Note: the PDK is modified. The flow below ran on ASAP7 with modified .lib files, in which the cells' delays, pin capacitances and power were randomly rescaled. The results are therefore not those of the original ASAP7. The other PDK files (.lef, .gds, wire RC) are unchanged.

==> src/rtl/fetch_unit.sv <==
`default_nettype none
// ============================================================================
// Module   : fetch_unit
// Brief    : Instruction-fetch stage. Owns the PC, addresses a combinational
//            instruction ROM and registers the fetched word into IF/ID.
//            Optional macro FETCH_PERF_CNT_EN adds fetch/stall counters.
// Revision : 1.0
// ============================================================================
module fetch_unit #(
    parameter logic [15:0] RESET_PC  = 16'h0000,
    parameter logic [15:0] HALT_WORD = 16'hFFFF,
    parameter logic [15:0] NOP_WORD  = 16'h0000
) (
    input  logic        clk,
    input  logic        rst,
    input  logic        stall,
    input  logic        flush,
    input  logic        redirect_valid,
    input  logic [15:0] redirect_target,
    output logic [15:0] imem_addr,
    input  logic [15:0] imem_data,
    output logic [15:0] if_instr,
    output logic [15:0] if_pc,
    output logic [15:0] if_pc_plus1,
    output logic        if_valid,
    output logic        halted
`ifdef FETCH_PERF_CNT_EN
    ,
    output logic [15:0] fetch_count,
    output logic [15:0] stall_count
`endif
);

    localparam logic [1:0] c_boot   = 2'd0;
    localparam logic [1:0] c_run    = 2'd1;
    localparam logic [1:0] c_halted = 2'd2;

    logic [1:0]  r_state;
    logic [1:0]  w_state_next;
    logic [15:0] r_pc;
    logic [15:0] r_if_instr;
    logic [15:0] r_if_pc;
    logic [15:0] r_if_pc_plus1;
    logic        r_if_valid;

    logic        w_load_target;
    logic        w_capture;
    logic        w_squash;
    logic        w_pc_inc;

    always_ff @(posedge clk or posedge rst) begin
        if (rst) begin
            r_state <= c_boot;
        end else begin
            r_state <= w_state_next;
        end
    end

    always_comb begin
        w_state_next = r_state;
        case (r_state)
            c_boot: w_state_next = c_run;
            c_run: begin
                if (!redirect_valid && !flush && !stall && (imem_data == HALT_WORD)) begin
                    w_state_next = c_halted;
                end
            end
            c_halted: begin
                if (redirect_valid) begin
                    w_state_next = c_run;
                end
            end
            default: w_state_next = c_boot;
        endcase
    end

    // Redirect outranks flush, flush outranks stall; in HALTED any unstalled
    // edge retires the halt word from IF/ID.
    always_comb begin
        w_load_target = 1'b0;
        w_capture     = 1'b0;
        w_squash      = 1'b0;
        w_pc_inc      = 1'b0;
        case (r_state)
            c_boot: begin
                w_load_target = redirect_valid;
            end
            c_run: begin
                w_load_target = redirect_valid;
                w_capture     = !redirect_valid && !flush && !stall;
                w_squash      = redirect_valid || flush;
                w_pc_inc      = !redirect_valid && !flush && !stall && (imem_data != HALT_WORD);
            end
            c_halted: begin
                w_load_target = redirect_valid;
                w_squash      = redirect_valid || flush || !stall;
            end
            default: begin
                w_load_target = 1'b0;
            end
        endcase
    end

    always_ff @(posedge clk or posedge rst) begin
        if (rst) begin
            r_pc          <= RESET_PC;
            r_if_instr    <= NOP_WORD;
            r_if_pc       <= 16'h0000;
            r_if_pc_plus1 <= 16'h0000;
            r_if_valid    <= 1'b0;
        end else begin
            if (w_load_target) begin
                r_pc <= redirect_target;
            end else if (w_pc_inc) begin
                r_pc <= r_pc + 16'd1;
            end

            if (w_capture) begin
                r_if_instr    <= imem_data;
                r_if_pc       <= r_pc;
                r_if_pc_plus1 <= r_pc + 16'd1;
                r_if_valid    <= 1'b1;
            end else if (w_squash) begin
                r_if_instr    <= NOP_WORD;
                r_if_valid    <= 1'b0;
            end
        end
    end

    assign imem_addr   = r_pc;
    assign if_instr    = r_if_instr;
    assign if_pc       = r_if_pc;
    assign if_pc_plus1 = r_if_pc_plus1;
    assign if_valid    = r_if_valid;
    assign halted      = (r_state == c_halted);

`ifdef FETCH_PERF_CNT_EN
    logic [15:0] r_fetch_count;
    logic [15:0] r_stall_count;
    logic        w_stall_evt;

    assign w_stall_evt = (r_state == c_run) && stall && !flush && !redirect_valid;

    always_ff @(posedge clk or posedge rst) begin
        if (rst) begin
            r_fetch_count <= 16'h0000;
            r_stall_count <= 16'h0000;
        end else begin
            if (w_capture && (r_fetch_count != 16'hFFFF)) begin
                r_fetch_count <= r_fetch_count + 16'd1;
            end
            if (w_stall_evt && (r_stall_count != 16'hFFFF)) begin
                r_stall_count <= r_stall_count + 16'd1;
            end
        end
    end

    assign fetch_count = r_fetch_count;
    assign stall_count = r_stall_count;
`endif

endmodule
`default_nettype wire

==> config.mk <==
export PLATFORM = asap7
export DESIGN_NAME = fetch_unit
export DESIGN_NICKNAME = d
export VERILOG_FILES = /design/src/rtl/fetch_unit.sv
export SDC_FILE = /design/constraint.sdc
export NUM_CORES = 1
export LEC_CHECK = 0
export BUFFER_PORTS_ARGS = -buffer_cell BUFx2_ASAP7_75t_R
export CAP_MARGIN = 15
export CORE_UTILIZATION = 40
export CORNER = WC
export CTS_CLUSTER_DIAMETER = 15
export DETAILED_ROUTE_END_ITERATION = 16
export GPL_ROUTABILITY_DRIVEN = 0
export MAX_ROUTING_LAYER = M5
export PLACE_DENSITY_LB_ADDON = 0.2
export SETUP_SLACK_MARGIN = 30.0
export SLEW_MARGIN = 20
export SYNTH_ARGS = -nofsm -noshare
export SYNTH_HDL_FRONTEND = slang
export SYNTH_SLANG_ARGS = --single-unit
export WC_NLDM_LIB_FILES = /design/modified/asap7sc7p5t_AO_RVT_SS_nldm_211120.lib /design/modified/asap7sc7p5t_INVBUF_RVT_SS_nldm_220122.lib /design/modified/asap7sc7p5t_OA_RVT_SS_nldm_211120.lib /design/modified/asap7sc7p5t_SIMPLE_RVT_SS_nldm_211120.lib /design/modified/asap7sc7p5t_SEQ_RVT_SS_nldm_220123.lib
==> constraint.sdc <==
# times in ps, capacitances in fF
create_clock -name clk -period 1090 [get_ports clk]
set_input_delay 109 -clock clk [delete_from_list [all_inputs] [get_ports clk]]
set_output_delay 109 -clock clk [all_outputs]
set_load 1 [all_outputs]
==> asap7_excerpts/config.mk <==
# Excerpt of asap7/config.mk
# A value set with ?= is a default, which the design's own settings replace.
export DONT_USE_CELLS          = *x1p*_ASAP7* *xp*_ASAP7*
export DONT_USE_CELLS          += SDF* ICG*
export PLACE_DENSITY ?= 0.60
export MIN_ROUTING_LAYER       ?= M2
export MIN_CLK_ROUTING_LAYER   ?= M4
export MAX_ROUTING_LAYER       ?= M7
==> asap7_excerpts/tech.lef <==
# Excerpt of asap7/lef/asap7_tech_1x_201209.lef
LAYER M1
  TYPE ROUTING ;
  DIRECTION VERTICAL ;
  PITCH 0.036 ;
  WIDTH 0.018 ;
END M1
LAYER M2
  TYPE ROUTING ;
  DIRECTION HORIZONTAL ;
  WIDTH 0.018 ;
  PITCH 0.045 0.036 ;
END M2
LAYER M3
  TYPE ROUTING ;
  DIRECTION VERTICAL ;
  PITCH 0.036 ;
  WIDTH 0.018 ;
END M3
LAYER M4
  TYPE ROUTING ;
  DIRECTION HORIZONTAL ;
  PITCH 0.048 ;
  WIDTH 0.024 ;
END M4
LAYER M5
  TYPE ROUTING ;
  DIRECTION VERTICAL ;
  PITCH 0.048 ;
  WIDTH 0.024 ;
END M5
LAYER M6
  TYPE ROUTING ;
  DIRECTION HORIZONTAL ;
  PITCH 0.064 ;
  WIDTH 0.032 ;
END M6
LAYER M7
  TYPE ROUTING ;
  DIRECTION VERTICAL ;
  PITCH 0.064 ;
  WIDTH 0.032 ;
  TYPE ROUTING ;
  DIRECTION VERTICAL ;
END M7
# Excerpt of asap7/lef/asap7sc7p5t_28_R_1x_220121a.lef
SITE asap7sc7p5t
  CLASS CORE ;
  SIZE 0.054 BY 0.270 ;
END asap7sc7p5t
==> asap7_excerpts/setRC.tcl <==
# Excerpt of asap7/setRC.tcl
# kohm/um and fF/um, for estimates until the routed wires are extracted.
set_layer_rc -layer M2 -resistance 4.62311E-02 -capacitance 1.84542E-01
set_layer_rc -layer M3 -resistance 3.63251E-02 -capacitance 1.53955E-01
set_layer_rc -layer M4 -resistance 2.03083E-02 -capacitance 1.89434E-01
set_layer_rc -layer M5 -resistance 1.93005E-02 -capacitance 1.71593E-01
set_layer_rc -layer M6 -resistance 1.18619E-02 -capacitance 1.76146E-01
set_layer_rc -layer M7 -resistance 1.25311E-02 -capacitance 1.47030E-01
set_wire_rc -signal -resistance 3.23151E-02 -capacitance 1.73323E-01
set_wire_rc -clock -resistance 5.13971E-02 -capacitance 1.44549E-01
==> asap7_excerpts/modified/cells.lib <==
/* modified .lib (not the original values) */
/* Excerpt of the modified library that the flow read. Cells: for some kinds of gate, the type with
   the most total area after synthesis (run 1). Some cells of the worst setup path after layout (run
   1) are included. Some of that path's arcs have their delay table, with only the index points near
   the path's slews and loads. Of an arc's conditions, only those that set its delay on the path are
   kept. Further tables are examples, with their first few index points only. All files have the
   units and conditions of the first. Everything else is left out. */
/* /design/modified/asap7sc7p5t_AO_RVT_SS_nldm_211120.lib (modified) */
library (asap7sc7p5t_AO_RVT_SS_nldm_211120) {
  delay_model : table_lookup;
  capacitive_load_unit (1,ff);
  leakage_power_unit : "1pW";
  time_unit : "1ps";
  voltage_unit : "1V";
  input_threshold_pct_fall : 50;
  input_threshold_pct_rise : 50;
  nom_voltage : 0.63;
  output_threshold_pct_fall : 50;
  output_threshold_pct_rise : 50;
  slew_lower_threshold_pct_fall : 10;
  slew_lower_threshold_pct_rise : 10;
  slew_upper_threshold_pct_fall : 90;
  slew_upper_threshold_pct_rise : 90;
  lu_table_template (delay_template_7x7_x1) {
    variable_1 : input_net_transition;
    variable_2 : total_output_net_capacitance;
  }
  cell (AO21x1_ASAP7_75t_R) {
    area : 0.08748;
    leakage_power () {
      value : 2026.37;
    }
    pin (Y) {
      direction : output;
      function : "(A1 * A2) + (B)";
      max_capacitance : 46.08;
    }
    pin (A1) {
      direction : input;
      capacitance : 0.370444;
    }
    pin (A2) {
      direction : input;
      capacitance : 0.380341;
    }
    pin (B) {
      direction : input;
      capacitance : 0.380982;
    }
  }
  cell (AO221x1_ASAP7_75t_R) {
    area : 0.1458;
    pin (Y) {
      direction : output;
      function : "(A1 * A2) + (B1 * B2) + (C)";
      max_capacitance : 46.08;
      timing () {
        related_pin : "C";
        timing_sense : positive_unate;
        timing_type : combinational;
        when : "(A1 * !A2 * B1 * !B2)";
        cell_fall (delay_template_7x7_x1) {
          index_1 ("20, 40, 80, 160");
          index_2 ("0.72, 1.44");
          values ( \
            "64.2501, 71.6858", \
            "70.2113, 77.6348", \
            "80.8982, 88.5808", \
            "95.5403, 103.609" \
          );
        }
      }
    }
    pin (A1) {
      direction : input;
      capacitance : 0.314752;
    }
    pin (A2) {
      direction : input;
      capacitance : 0.291361;
    }
    pin (B1) {
      direction : input;
      capacitance : 0.348232;
    }
    pin (B2) {
      direction : input;
      capacitance : 0.324764;
    }
    pin (C) {
      direction : input;
      capacitance : 0.322484;
    }
  }
}
/* /design/modified/asap7sc7p5t_INVBUF_RVT_SS_nldm_220122.lib (modified) */
library (asap7sc7p5t_INVBUF_RVT_SS_nldm_211120) {
  lu_table_template (delay_template_7x7_x1) {
    variable_1 : input_net_transition;
    variable_2 : total_output_net_capacitance;
  }
  power_lut_template (power_template_7x7_x1) {
    variable_1 : input_transition_time;
    variable_2 : total_output_net_capacitance;
  }
  cell (BUFx2_ASAP7_75t_R) {
    area : 0.0729;
    leakage_power () {
      value : 2828.85;
    }
    pin (Y) {
      direction : output;
      function : "A";
      max_capacitance : 92.16;
      timing () {
        related_pin : "A";
        timing_sense : positive_unate;
        timing_type : combinational;
        cell_rise (delay_template_7x7_x1) {
          index_1 ("5, 10, 20");
          index_2 ("1.44, 2.88, 5.76");
          values ( \
            "34.9022, 42.4779, 56.2925", \
            "37.615, 45.2246, 58.8971", \
            "42.7527, 50.2937, 64.1211" \
          );
        }
      }
      internal_power () {
        related_pin : "A";
        rise_power (power_template_7x7_x1) {
          index_1 ("5, 10, 20");
          index_2 ("1.44, 2.88, 5.76");
          values ( \
            "0.110917, 0.115969, 0.119922", \
            "0.109383, 0.114266, 0.118262", \
            "0.10601, 0.110147, 0.114366" \
          );
        }
      }
    }
    pin (A) {
      direction : input;
      capacitance : 0.48624;
    }
  }
  cell (INVx1_ASAP7_75t_R) {
    area : 0.04374;
    leakage_power () {
      value : 848.59;
    }
    pin (Y) {
      direction : output;
      function : "!A";
      max_capacitance : 46.08;
      timing () {
        related_pin : "A";
        timing_sense : negative_unate;
        timing_type : combinational;
        cell_rise (delay_template_7x7_x1) {
          index_1 ("5, 10, 20");
          index_2 ("0.72, 1.44");
          values ( \
            "16.6925, 24.5671", \
            "19.6652, 27.5942", \
            "25.5528, 33.6484" \
          );
        }
      }
      internal_power () {
        related_pin : "A";
        rise_power (power_template_7x7_x1) {
          index_1 ("5, 10, 20");
          index_2 ("0.72, 1.44");
          values ( \
            "0.112178, 0.113909", \
            "0.108971, 0.111439", \
            "0.105297, 0.107003" \
          );
        }
      }
    }
    pin (A) {
      direction : input;
      capacitance : 0.549828;
    }
  }
}
/* /design/modified/asap7sc7p5t_OA_RVT_SS_nldm_211120.lib (modified) */
library (asap7sc7p5t_OA_RVT_SS_nldm_211120) {
  lu_table_template (delay_template_7x7_x1) {
    variable_1 : input_net_transition;
    variable_2 : total_output_net_capacitance;
  }
  cell (OA211x2_ASAP7_75t_R) {
    area : 0.11664;
    pin (Y) {
      direction : output;
      function : "(A1 * B * C) + (A2 * B * C)";
      max_capacitance : 92.16;
      timing () {
        related_pin : "A2";
        timing_sense : positive_unate;
        timing_type : combinational;
        cell_fall (delay_template_7x7_x1) {
          index_1 ("20, 40, 80, 160");
          index_2 ("1.44, 2.88");
          values ( \
            "107.004, 119.45", \
            "118.829, 131.275", \
            "143.912, 156.326", \
            "180.866, 194.254" \
          );
        }
      }
    }
    pin (A1) {
      direction : input;
      capacitance : 0.348439;
    }
    pin (A2) {
      direction : input;
      capacitance : 0.37068;
    }
    pin (B) {
      direction : input;
      capacitance : 0.281005;
    }
    pin (C) {
      direction : input;
      capacitance : 0.28887;
    }
  }
  cell (OA21x2_ASAP7_75t_R) {
    area : 0.10206;
    leakage_power () {
      value : 3344.21;
    }
    pin (Y) {
      direction : output;
      function : "(A1 * B) + (A2 * B)";
      max_capacitance : 92.16;
    }
    pin (A1) {
      direction : input;
      capacitance : 0.395014;
    }
    pin (A2) {
      direction : input;
      capacitance : 0.418051;
    }
    pin (B) {
      direction : input;
      capacitance : 0.409338;
    }
  }
}
/* /design/modified/asap7sc7p5t_SIMPLE_RVT_SS_nldm_211120.lib (modified) */
library (asap7sc7p5t_SIMPLE_RVT_SS_nldm_211120) {
  lu_table_template (delay_template_7x7_x1) {
    variable_1 : input_net_transition;
    variable_2 : total_output_net_capacitance;
  }
  cell (AND2x2_ASAP7_75t_R) {
    area : 0.08748;
    leakage_power () {
      value : 2281.04;
    }
    pin (Y) {
      direction : output;
      function : "(A * B)";
      max_capacitance : 92.16;
      timing () {
        related_pin : "A";
        timing_sense : positive_unate;
        timing_type : combinational;
        cell_rise (delay_template_7x7_x1) {
          index_1 ("5, 10");
          index_2 ("1.44, 2.88");
          values ( \
            "52.9801, 63.6032", \
            "55.6499, 66.2678" \
          );
        }
      }
    }
    pin (A) {
      direction : input;
      capacitance : 0.456446;
    }
    pin (B) {
      direction : input;
      capacitance : 0.500196;
    }
  }
  cell (NAND2x1_ASAP7_75t_R) {
    area : 0.08748;
    leakage_power () {
      value : 1387.06;
    }
    pin (Y) {
      direction : output;
      function : "(!A) + (!B)";
      max_capacitance : 46.08;
      timing () {
        related_pin : "A";
        timing_sense : negative_unate;
        timing_type : combinational;
        cell_rise (delay_template_7x7_x1) {
          index_1 ("5, 10");
          index_2 ("0.72, 1.44, 2.88");
          values ( \
            "17.2097, 22.6666, 33.3506", \
            "19.1, 24.6038, 35.3321" \
          );
        }
      }
    }
    pin (A) {
      direction : input;
      capacitance : 0.767666;
    }
    pin (B) {
      direction : input;
      capacitance : 0.767289;
    }
  }
  cell (NOR2x1_ASAP7_75t_R) {
    area : 0.08748;
    leakage_power () {
      value : 2204.62;
    }
    pin (Y) {
      direction : output;
      function : "(!A * !B)";
      max_capacitance : 46.08;
      timing () {
        related_pin : "A";
        timing_sense : negative_unate;
        timing_type : combinational;
        cell_rise (delay_template_7x7_x1) {
          index_1 ("5, 10");
          index_2 ("0.72, 1.44, 2.88");
          values ( \
            "23.8454, 31.7971, 47.5269", \
            "26.6363, 34.647, 50.4414" \
          );
        }
      }
    }
    pin (A) {
      direction : input;
      capacitance : 0.902597;
    }
    pin (B) {
      direction : input;
      capacitance : 0.917428;
    }
  }
  cell (OR3x1_ASAP7_75t_R) {
    area : 0.08748;
    leakage_power () {
      value : 1406.04;
    }
    pin (Y) {
      direction : output;
      function : "(A) + (B) + (C)";
      max_capacitance : 46.08;
    }
    pin (A) {
      direction : input;
      capacitance : 0.384425;
    }
    pin (B) {
      direction : input;
      capacitance : 0.357632;
    }
    pin (C) {
      direction : input;
      capacitance : 0.357997;
    }
  }
  cell (OR4x1_ASAP7_75t_R) {
    area : 0.10206;
    pin (Y) {
      direction : output;
      function : "(A) + (B) + (C) + (D)";
      max_capacitance : 46.08;
      timing () {
        related_pin : "C";
        timing_sense : positive_unate;
        timing_type : combinational;
        cell_fall (delay_template_7x7_x1) {
          index_1 ("20, 40, 80");
          index_2 ("2.88, 5.76, 11.52");
          values ( \
            "137.444, 168.043, 222.213", \
            "143.784, 174.354, 228.481", \
            "155.803, 186.603, 240.841" \
          );
        }
      }
    }
    pin (A) {
      direction : input;
      capacitance : 0.387792;
    }
    pin (B) {
      direction : input;
      capacitance : 0.356916;
    }
    pin (C) {
      direction : input;
      capacitance : 0.354097;
    }
    pin (D) {
      direction : input;
      capacitance : 0.367462;
    }
  }
  cell (TIEHIx1_ASAP7_75t_R) {
    area : 0.04374;
    leakage_power () {
      value : 0.84639;
    }
    pin (H) {
      direction : output;
      function : "1";
    }
  }
  cell (XNOR2x2_ASAP7_75t_R) {
    area : 0.16038;
    leakage_power () {
      value : 4198.35;
    }
    pin (Y) {
      direction : output;
      function : "(A * B) + (!A * !B)";
      max_capacitance : 92.16;
      timing () {
        related_pin : "A";
        timing_sense : positive_unate;
        timing_type : combinational;
        when : "B";
        cell_rise (delay_template_7x7_x1) {
          index_1 ("5, 10, 20");
          index_2 ("1.44, 2.88");
          values ( \
            "64.7741, 76.7281", \
            "67.4622, 79.4205", \
            "72.7604, 84.6968" \
          );
        }
      }
    }
    pin (A) {
      direction : input;
      capacitance : 0.866103;
    }
    pin (B) {
      direction : input;
      capacitance : 0.824439;
    }
  }
}
/* /design/modified/asap7sc7p5t_SEQ_RVT_SS_nldm_220123.lib (modified) */
library (asap7sc7p5t_SEQ_RVT_SS_nldm_220123) {
  lu_table_template (delay_template_7x7) {
    variable_1 : input_net_transition;
    variable_2 : total_output_net_capacitance;
  }
  power_lut_template (passive_power_template_7x1) {
    variable_1 : input_transition_time;
  }
  cell (DFFASRHQNx1_ASAP7_75t_R) {
    area : 0.37908;
    leakage_power () {
      value : 6166.76;
    }
    pin (QN) {
      direction : output;
      function : "IQN";
      max_capacitance : 46.08;
      timing () {
        related_pin : "CLK";
        timing_sense : non_unate;
        timing_type : rising_edge;
        cell_fall (delay_template_7x7) {
          index_1 ("40, 80, 160");
          index_2 ("2.88, 5.76, 11.52");
          values ( \
            "219.896, 258.699, 320.535", \
            "240.786, 279.629, 341.474", \
            "270.383, 309.232, 371.115" \
          );
        }
      }
    }
    pin (CLK) {
      direction : input;
      capacitance : 0.295108;
      internal_power () {
        when : "(!D * !RESETN * !SETN * !QN)";
        rise_power (passive_power_template_7x1) {
          index_1 ("5, 10");
          values ( \
            "0.148588, 0.147487" \
          );
        }
      }
    }
    pin (D) {
      direction : input;
      capacitance : 0.358911;
    }
    pin (RESETN) {
      direction : input;
      capacitance : 0.478737;
    }
    pin (SETN) {
      direction : input;
      capacitance : 0.697959;
    }
    ff (IQN,IQNN) {
      clear : "!SETN";
      clocked_on : "CLK";
      next_state : "!D";
      preset : "!RESETN";
    }
  }
}
(results with the modified .lib)
## The excerpt's cells in the synthesized netlist (run 1)

Cells by type:

| cell type | number | area of all instances (µm²) |
|---|---|---|
| DFFASRHQNx1 | 67 | 25.398 |
| BUFx2 | 81 | 5.905 |
| INVx1 | 73 | 3.193 |
| AO21x1 | 33 | 2.887 |
| OA21x2 | 23 | 2.347 |
| OR3x1 | 23 | 2.012 |
| XNOR2x2 | 7 | 1.123 |
| AND2x2 | 10 | 0.875 |
| NAND2x1 | 8 | 0.700 |
| NOR2x1 | 7 | 0.612 |
| OR4x1 | 4 | 0.408 |
| OA211x2 | 2 | 0.233 |
| AO221x1 | 1 | 0.146 |
| TIEHIx1 | 1 | 0.044 |
| types not in the excerpt (13) | 65 | 7.261 |
| all cells | 405 | 53.144 |

## Worst setup path after layout (run 1), arc by arc

With extracted wires. A load is pins plus wire; the timer also models wire resistance, so a delay can differ from the table's value at that load.

| start of the path | value |
|---|---|
| path type | flip-flop to flip-flop |
| launch clock arrival | 131.8 ps |

Arc by arc:

| cell type | pins | transitions | wire delay to the input (ps) | input transition (ps) | fanout | load (fF) | arc delay (ps) | arrival at the output (ps) |
|---|---|---|---|---|---|---|---|---|
| DFFASRHQNx1 | CLK to QN | rise to fall | 0.0 | 40.8 | 8 | 4.14 | 237.1 | 368.9 |
| OR5x1 | A to Y | fall to fall | 0.2 | 140.5 | 2 | 1.54 | 170.8 | 539.9 |
| OR4x1 | C to Y | fall to fall | 0.3 | 68.3 | 9 | 5.28 | 177.5 | 717.7 |
| OR3x2 | C to Y | fall to fall | 0.5 | 132.2 | 4 | 3.08 | 148.9 | 867.1 |
| OA211x2 | A2 to Y | fall to fall | 0.3 | 64.9 | 1 | 0.39 | 125.3 | 992.7 |
| AO221x1 | C to Y | fall to fall | 0.0 | 43.6 | 1 | 0.42 | 68.1 | 1060.8 |

| end of the path | value |
|---|---|
| arrival time | 1060.8 ps |
| data required time | 1214.3 ps |
| setup slack | 153.4 ps |

(results with the modified .lib)
==> metrics.txt, run 1 <==
setup repair after global routing missed its margin=false; DR vias=3881; largest net degree at the start of global routing=36; Critical Path Source Type=register; Non-Filler Instances=603; Overall Global Routing Usage=10.41%; GR Overflow Total=0; outcome=finished, final reports clean; fin crit period=936.6 ps; Worst EP required=1214 ps; placed cell count=579; count of input and output buffers=102; CP max stage delay=237 ps; total CTS buffers=9; post-synthesis average cell area=0.1312 sq um; Worst Clk Skew=7.725 ps; number of antenna-violating nets in the routed design=0; CP arrival=1061 ps; Synth top area share=47.79%; Row Count=42; Multi-input gate area=18.34 sq um; Pwr per Cell Area=1599 nW/um^2; Clock Tree Buf Depth=2; YS warnings=1; Yosys top cell by area=DFFASRHQNx1; #FFs+latches synth=67; routed wl M3=551 microns; Slew headroom=26.53%; 1st-pass router iterations=3; CP max FO=9; cells along the critical path=OR5x1, OR4x1, OR3x2, OA211x2, AO221x1; DR iter-0 viols=93; min-delay worst type=in2reg; Peak supply drop=0.0003874 V; WL/cell=1.934 microns; hold buffer count at CTS=1; Post-CTS Setup Bufs=0; ys async rst share=100.0%; Mapped Area=53.14 sq um; final wirelength=1166 microns; fill cell count=728; Die Ht=13.53 microns; vias in the first global route=3619; final setup TNS=0 ps; CTS clk-pin slew, worst paths=41 ps; # setup viols final=0; pre-CTS WS=159.4 ps; Peak Freq=1068 MHz; largest cells by area after synthesis=DFFASRHQNx1, BUFx2, INVx1; Seq/Total Area, Yosys=47.79%; FF/Latch Area=25.40 sq um; CTS root buffer=BUFx4; CORE AREA=129.8 sq um; die width=13.53 microns; crit path capture type=register; Remaining DRCs=0; first-pass GRT wire length=1826 microns; worst-skew pair later-pin latency=132 ps; Hold Fails Final Rpt=0; CP max stage cell=DFFASRHQNx1; predominant post-synthesis flop cell=DFFASRHQNx1; Lkg Pwr=801.6 nW; M4 WL=105 microns; Max-cap violations=0; Post-CTS Resized=0; htree depth=3; Cell variety after synth=27; diodes inserted=0; Initial Utilization=40.94%; most frequent cells after synthesis=BUFx2, INVx1, DFFASRHQNx1, AO21x1; most frequent cell after synthesis=BUFx2; CTS tree=built; CP Class=reg2reg; cells after synthesis=405; final worst-path cycle share=85.93%; hpwl dp=841.7 microns; Slew Limit Fails=0; fin nets=552; Area Growth Syn to Fin=17.64%; io pins=103; Clock Sinks=67; Slew @ Worst Pin=235.1 ps; M2 WL=448 microns; setup ws final=153.4 ps; share of layout cells above drive strength 1=35.65%; Die ar.=183.0 sq um; vias per cell=6.436
## per-stage QoR
stage / power, mW / cell area (sq um) / util (%) / hold WS [ps]
3_5_place_dp: 0.07111 / 60.33 / 46.47 / 141.3
2_1_floorplan: 0.06511 / 56.03 / - / 126.7
3_3_place_gp: 0.07096 / 60.33 / 46.47 / 141.4
4_1_cts: 0.1009 / 61.91 / 47.69 / 2.425
5_1_grt: 0.1052 / 62.52 / 48.16 / 0.3580
6_report: 0.1000 / 62.52 / 48.16 / 9.989
## layout make-up
type,count,area share [%]
clock buffers,15,2.402
inverters,73,5.201
multi-input cells,180,29.34
flip-flops and latches,67,40.63
well taps,84,3.918
tie cells,67,4.688
repair buffers,117,13.83
## worst max-delay path: cells and delay by family (launching register included)
kind | cells | cell delay (ps)
simple gates | 3 | 497
flops | 1 | 237
compound gates | 2 | 193
## state kept, by name, indices dropped and copies added (netlist names)
| signal | cells |
|---|---|
| imem_addr | 16 |
| if_valid | 1 |
| if_instr | 16 |
| r_state | 2 |
| if_pc_plus1 | 16 |
| if_pc | 16 |
## final timing paths
| kind | start | endpoint | slack [ps] | cells past startpoint |
|---|---|---|---|---|
| max | imem_addr[0] | imem_addr[14] | 153 | 5 |
| min | imem_data[8] | if_instr[8] | 10 | 2 |
| max reg2reg | imem_addr[0] | imem_addr[14] | 153 | 5 |
| min reg2reg | if_pc_plus1[12] | if_pc_plus1[12] | 166 | 1 |
| max in group asynchronous | rst | imem_addr[13] | 849 | 4 |
| min in group asynchronous | rst | if_instr[6] | 15 | 3 |
## placed cells by master, fill, tap and decap left out, types with 8 or more instances in the layout
cell         instances
BUFx3                9
OA21x2              23
AO32x1              23
AND3x1               9
BUFx4                9
BUFx2              111
AND2x2              10
TIEHIx1             67
INVx1               71
OR3x1               23
NAND2x1              8
AO21x1              33
DFFASRHQNx1         67
## logic make-up after synthesis
kind of cell	count (synthesis)	share of synthesized area [%]
AO/OA/AOI/OAI	96	19.23
flip-flops	67	47.79
other	1	0.08230
buffers and inverters	157	17.61
XOR/XNOR	7	2.112
AND/OR/NAND/NOR	77	13.17
## where the power goes
group | switching [mW] | internal [mW] | total [mW]
Sequential | 0.00344 | 0.0374 | 0.0410
Clock | 0.0154 | 0.0144 | 0.0298
Combinational | 0.0145 | 0.0141 | 0.0292
## layer usage
layer / up-vias / global-route usage [%] / share of wire [%]
M1: 1433 / - / -
M2: 2159 / 17.75 / 38
M3: 215 / 15.37 / 47
M4: 74 / 2.959 / 9.0
M5: 0 / 3.232 / 5.2
M6: 0 / - / 0
M7: - / - / 0
(Power assumes the default switching activity.)
==> run 2, diff against run 1 <==
clock period = 830 ps   (was 1090 ps; I/O delays follow)
(results with the modified .lib)
==> run 2 against run 1 <==
Compared with the run above: cell count rose by 7.8%; clock power up 53%; critical path depth stayed put; worst setup slack got worse by 140 ps; sequential power increased by 29%; total power grew 41%; core utilization rose by 3.3 points; sequential share of layout area shrank 2.6 points; count of clock-buffer cells in the layout grew 1; largest power group unchanged.
==> metrics.txt, run 2 (same netlist as run 1, synthesis figures left out) <==
share of layout cells above drive strength 1=41.34% (was 35.65%); Die ar.=183.0 sq um (unchanged); Lkg Pwr=923.6 nW (was 801.6 nW); Slew Limit Fails=0 (unchanged); Remaining DRCs=0 (unchanged); total CTS buffers=9 (unchanged); setup repair after global routing missed its margin=true (was false); number of antenna-violating nets in the routed design=0 (unchanged); CP max stage cell=DFFASRHQNx1 (unchanged); crit path capture type=register (unchanged); die width=13.53 microns (unchanged); Clock Sinks=67 (unchanged); CORE AREA=129.8 sq um (unchanged); CTS clk-pin slew, worst paths=41 ps (about the same); Critical Path Source Type=register (unchanged); CTS root buffer=BUFx4 (unchanged); vias per cell=6.271 (was 6.436); Initial Utilization=40.94% (unchanged); GR Overflow Total=0 (unchanged); Slew headroom=43.36% (was 26.53%); final wirelength=1219 microns (was 1166 microns); vias in the first global route=3873 (was 3619); Row Count=42 (unchanged); Slew @ Worst Pin=181.2 ps (was 235.1 ps); commonest non-fill, non-tap cell in the layout=BUFx2 (unchanged); Area Growth Syn to Fin=25.76% (was 17.64%); worst-skew pair later-pin latency=134 ps (was 132 ps); hpwl dp=894.5 microns (was 841.7 microns); DR vias=4076 (was 3881); Worst Clk Skew=7.629 ps (was 7.725 ps); first-pass GRT wire length=1874 microns (was 1826 microns); Hold Fails Final Rpt=0 (unchanged); Peak Freq=1219 MHz (was 1068 MHz); Hold WS=7.768 ps (was 9.989 ps); io pins=103 (unchanged); CP max stage delay=186 ps (was 237 ps); CTS tree=built (unchanged); WL/cell=1.875 microns (was 1.934 microns); diodes inserted=0 (unchanged); DR iter-0 viols=97 (was 93); # setup viols final=0 (unchanged); Worst EP required=917 ps (was 1214 ps); CP arrival=908 ps (was 1061 ps); Multi-input gate area=18.40 sq um (was 18.34 sq um); min-delay worst type=in2reg (unchanged); CP Class=reg2reg (unchanged); Die Ht=13.53 microns (unchanged); fin crit period=820.4 ps (was 936.6 ps); outcome=finished, final reports clean (unchanged); Final Core Density=51.48% (was 48.16%); cells along the critical path=OR5x1, OR4x1, OR3x2, XNOR2x2, AO21x1 (was OR5x1, OR4x1, OR3x2, OA211x2, AO221x1); fin nets=598 (was 552); setup ws final=9.557 ps (was 153.4 ps); pre-CTS WS=11.74 ps (was 159.4 ps); Max-cap violations=0 (unchanged); count of input and output buffers=102 (unchanged); Peak supply drop=0.0006243 V (was 0.0003874 V); CP max FO=4 (was 9); final worst-path cycle share=98.85% (was 85.93%); fill cell count=717 (was 728); Clock Tree Buf Depth=2 (unchanged); most frequent cells in the layout=BUFx2, INVx1, DFFASRHQNx1, TIEHIx1 (was BUFx2, INVx1, DFFASRHQNx1, TIEHIx1, AO21x1); htree depth=3 (unchanged); Pwr per Cell Area=2112 nW/um^2 (was 1599 nW/um^2); Overall Global Routing Usage=10.80% (was 10.41%); largest net degree at the start of global routing=26 (was 36); 1st-pass router iterations=3 (unchanged); FF/Latch Area=25.40 sq um (unchanged)
-- run 2: cell types whose count changed in the layout (fill, tap and decap cells not counted) --
cell | previous run | this run
INVx2 | 1 | 2
NOR2x1 | 7 | 6
BUFx3 | 9 | 33
NOR2x2 | 0 | 1
BUFx10 | 0 | 3
BUFx6f | 0 | 1
BUFx2 | 111 | 130
INVx1 | 71 | 70
-- run 2: worst max-delay path: cells and delay by family, from the launching register on --
kind / cells / cell delay [ps]
AOI/OAI and AO/OA: 1 / 42
xor gates and xnor gates: 1 / 106
DFF: 1 / 186
and+or+nand+nor: 3 / 439
-- run 2: area by class of cell --
cell class / instances / share of cell area [%]
Inverter: 73 / 4.887
Clock buffer: 16 / 2.771
Timing Repair Buffer: 163 / 18.76
Multi-Input combinational cell: 180 / 27.53
Tap cell: 84 / 3.665
Tie cell: 67 / 4.385
Sequential cell: 67 / 38.00
-- run 2: path summary, 6_finish.rpt --
| kind | startpoint | to | slack (ps) | cells past startpoint |
|---|---|---|---|---|
| hold reg to reg | if_pc_plus1[12] | if_pc_plus1[12] | 170 | 1 |
| min in group asynchronous | rst | if_instr[5] | 15 | 4 |
| setup / recovery | imem_addr[2] | if_pc_plus1[14] | 10 | 5 |
| hold / removal | redirect_target[4] | imem_addr[4] | 8 | 3 |
| setup reg to reg | imem_addr[2] | if_pc_plus1[14] | 10 | 5 |
| max in group asynchronous | rst | imem_addr[10] | 567 | 6 |
-- run 2: metrics by stage --
| stage | instance area [sq um] | setup TNS (ps) | power (mW) | instances |
|---|---|---|---|---|
| floorplan | 56.32 | -677.3 | 0.08586 | 471 |
| global placement | 62.18 | 0 | 0.09473 | 600 |
| detailed placement | 62.53 | 0 | 0.09531 | 602 |
| CTS | 66.09 | 0 | 0.1420 | 641 |
| global route | 66.83 | -9.077 | 0.1482 | 650 |
| finish | 66.83 | 0 | 0.1412 | 650 |
-- run 2: where the power goes --
group	switching [mW]	internal [mW]
logic	0.0211	0.0210
registers	0.00347	0.0491
clock network	0.0208	0.0248
total	0.0454	0.0949
-- run 2: metal layers --
metal  part of all wire (%)  wire, microns  track usage, %
M2                       39            479           19.16
M5                      5.3             64           3.670
M6                        0              0               -
M7                        0              0               -
M4                      7.8             95           2.517
M3                       47            579           15.53
-- run 2: repair_timing --
item | CTS | global route
pin swaps | 5 | 7
endpoints found under the setup margin | 6 | 13
setup buffers | 2 | 2
gates resized for setup | 0 | 1
endpoints found under the hold margin | 35 | 5
hold buffers | 21 | 5
==> run 3, diff against run 2 <==
CELL_PAD_IN_SITES_DETAIL_PLACEMENT = 1   (was not set)
CELL_PAD_IN_SITES_GLOBAL_PLACEMENT = 1   (was not set)
CORE_UTILIZATION = 38   (was 40)
(results with the modified .lib)
==> run 3 against run 2 <==
Compared with the run above: via count grew 2.1%; first-iteration DRC count shrank 24%; sequential power is essentially flat; the run now ends with setup timing unresolved.
==> metrics.txt, run 3 (same netlist as run 1, synthesis figures left out) <==
Overall Global Routing Usage=11.02% (was 10.80%); diodes inserted=0 (unchanged); fin crit period=832.8 ps (was 820.4 ps); Peak Freq=1201 MHz (was 1219 MHz); Row Count=43 (was 42); CP arrival=921 ps (was 908 ps); vias per cell=6.365 (was 6.271); Non-Filler Instances=654 (was 650); share of layout cells above drive strength 1=41.55% (was 41.34%); Peak supply drop=0.0005752 V (was 0.0006243 V); CTS clk-pin slew, worst paths=40 ps (was 41 ps); Critical Path Source Type=register (unchanged); Hold Fails Final Rpt=0 (unchanged); GR Overflow Total=0 (unchanged); Slew Limit Fails=0 (unchanged); Worst Clk Skew=6.734 ps (was 7.629 ps); Lkg Pwr=917.1 nW (was 923.6 nW); DR iter-0 viols=74 (was 97); CP Class=reg2reg (unchanged); io pins=103 (unchanged); Max-cap violations=0 (unchanged); most frequent cells in the layout=BUFx2, INVx1, DFFASRHQNx1, TIEHIx1, BUFx3 (was BUFx2, INVx1, DFFASRHQNx1, TIEHIx1); hpwl dp=923.1 microns (was 894.5 microns); fin nets=600 (was 598); outcome=complete, but fails checks (was finished, final reports clean); commonest non-fill, non-tap cell in the layout=BUFx2 (unchanged); CP max FO=4 (unchanged); Die ar.=191.1 sq um (was 183.0 sq um); Slew headroom=39.52% (was 43.36%); count of input and output buffers=102 (unchanged); Remaining DRCs=0 (unchanged); placed cell area=62.24 sq um (was 62.53 sq um); number of antenna-violating nets in the routed design=0 (unchanged); M4 WL=109 microns (was 95 microns); largest net degree at the start of global routing=50 (was 26); Clock Sinks=67 (unchanged); setup repair after global routing missed its margin=true (unchanged); Final Core Density=48.85% (was 51.48%); Slew @ Worst Pin=193.5 ps (was 181.2 ps); die width=13.83 microns (was 13.53 microns); vias in the first global route=4037 (was 3873); crit path capture type=register (unchanged); # setup viols final=2 (was 0); Worst EP required=919 ps (was 917 ps); Area Growth Syn to Fin=25.62% (was 25.76%); CTS root buffer=BUFx4 (unchanged); DR vias=4163 (was 4076); 1st-pass router iterations=4 (was 3); placed cell count=602 (unchanged); total CTS buffers=9 (unchanged); Pwr per Cell Area=2032 nW/um^2 (was 2112 nW/um^2); CTS tree=built (unchanged); min-delay worst type=in2reg (unchanged); Die Ht=13.83 microns (was 13.53 microns); first-pass GRT wire length=2024 microns (was 1874 microns); violated checks=setup timing; CORE AREA=136.7 sq um (was 129.8 sq um); htree depth=3 (unchanged); Hold WS=5.685 ps (was 7.768 ps); final wirelength=1303 microns (was 1219 microns); Power, Total=135.7 uW (was 141.2 uW); WL/cell=1.992 microns (was 1.875 microns); Final Cell Area=66.76 sq um (was 66.83 sq um); routed wl M3=601 microns (was 579 microns); Clock Tree Buf Depth=2 (unchanged); M2 WL=523 microns (was 479 microns); setup ws final=-2.786 ps (was 9.557 ps); final worst-path cycle share=100.3% (was 98.85%); Initial Utilization=38.88% (was 40.94%); worst-skew pair later-pin latency=133 ps (was 134 ps)
==> run 3: final cells by class <==
type / instances / area (sq um)
Clock buffer: 16 / 1.545
Tie cell: 67 / 2.931
Multi-Input combinational cell: 180 / 18.55
Inverter: 73 / 3.266
Sequential cell: 67 / 25.40
Tap cell: 86 / 2.508
Timing Repair Buffer: 165 / 12.57
Fill cell: 1007 / 69.91
==> run 3: worst max-delay path, cell delays in order, from the launching register on <==
cell         delay (ps)
DFFASRHQNx1         184
OR5x1               179
OR4x1               143
OR3x2               133
XNOR2x2             108
AO21x1               41
==> run 3: timing repair <==
action | in CTS | in global routing
cloned | 0 | 0
pin swaps | 3 | 9
endpoints found under the setup margin | 7 | 15
setup buffers | 5 | 2
hold endpoints to repair | 38 | 5
hold buffers | 22 | 5
resized for setup | 0 | 4
==> run 3: metrics by stage <==
step                      setup WS (ps)  TNS [ps]
final                            -2.786    -4.185
after CTS                        0.3829         0
after floorplan                  -125.4    -677.3
after global routing             -16.05    -45.07
after global placement           -7.647    -16.43
after detailed placement         -16.44    -41.08
==> run 3: final timing paths <==
path,startpoint,end,slack (ps),depth (start not counted)
worst min-delay path,redirect_valid,r_state[1],6,3
worst max register to register,imem_addr[4],if_pc_plus1[14],-3,5
worst max-delay path,imem_addr[4],if_pc_plus1[14],-3,5
max in group asynchronous,rst,if_pc[9],588,5
min in group asynchronous,rst,if_valid,16,4
worst min register to register,if_pc_plus1[12],if_pc_plus1[12],168,1
==> run 3: power breakdown <==
| part | switching (mW) | leakage [nW] | internal, mW |
|---|---|---|---|
| Clock | 0.0204 | 36.4 | 0.0193 |
| Combinational | 0.0213 | 642 | 0.0211 |
| Sequential | 0.00350 | 239 | 0.0491 |
==> run 3: layer usage <==
layer	track usage, %	vias to the layer above	part of all wire [%]
M1	-	1530	-
M7	-	-	0
M5	3.850	0	5.2
M2	19.41	2300	40
M3	15.71	256	46
M4	2.804	77	8.4
M6	-	0	0
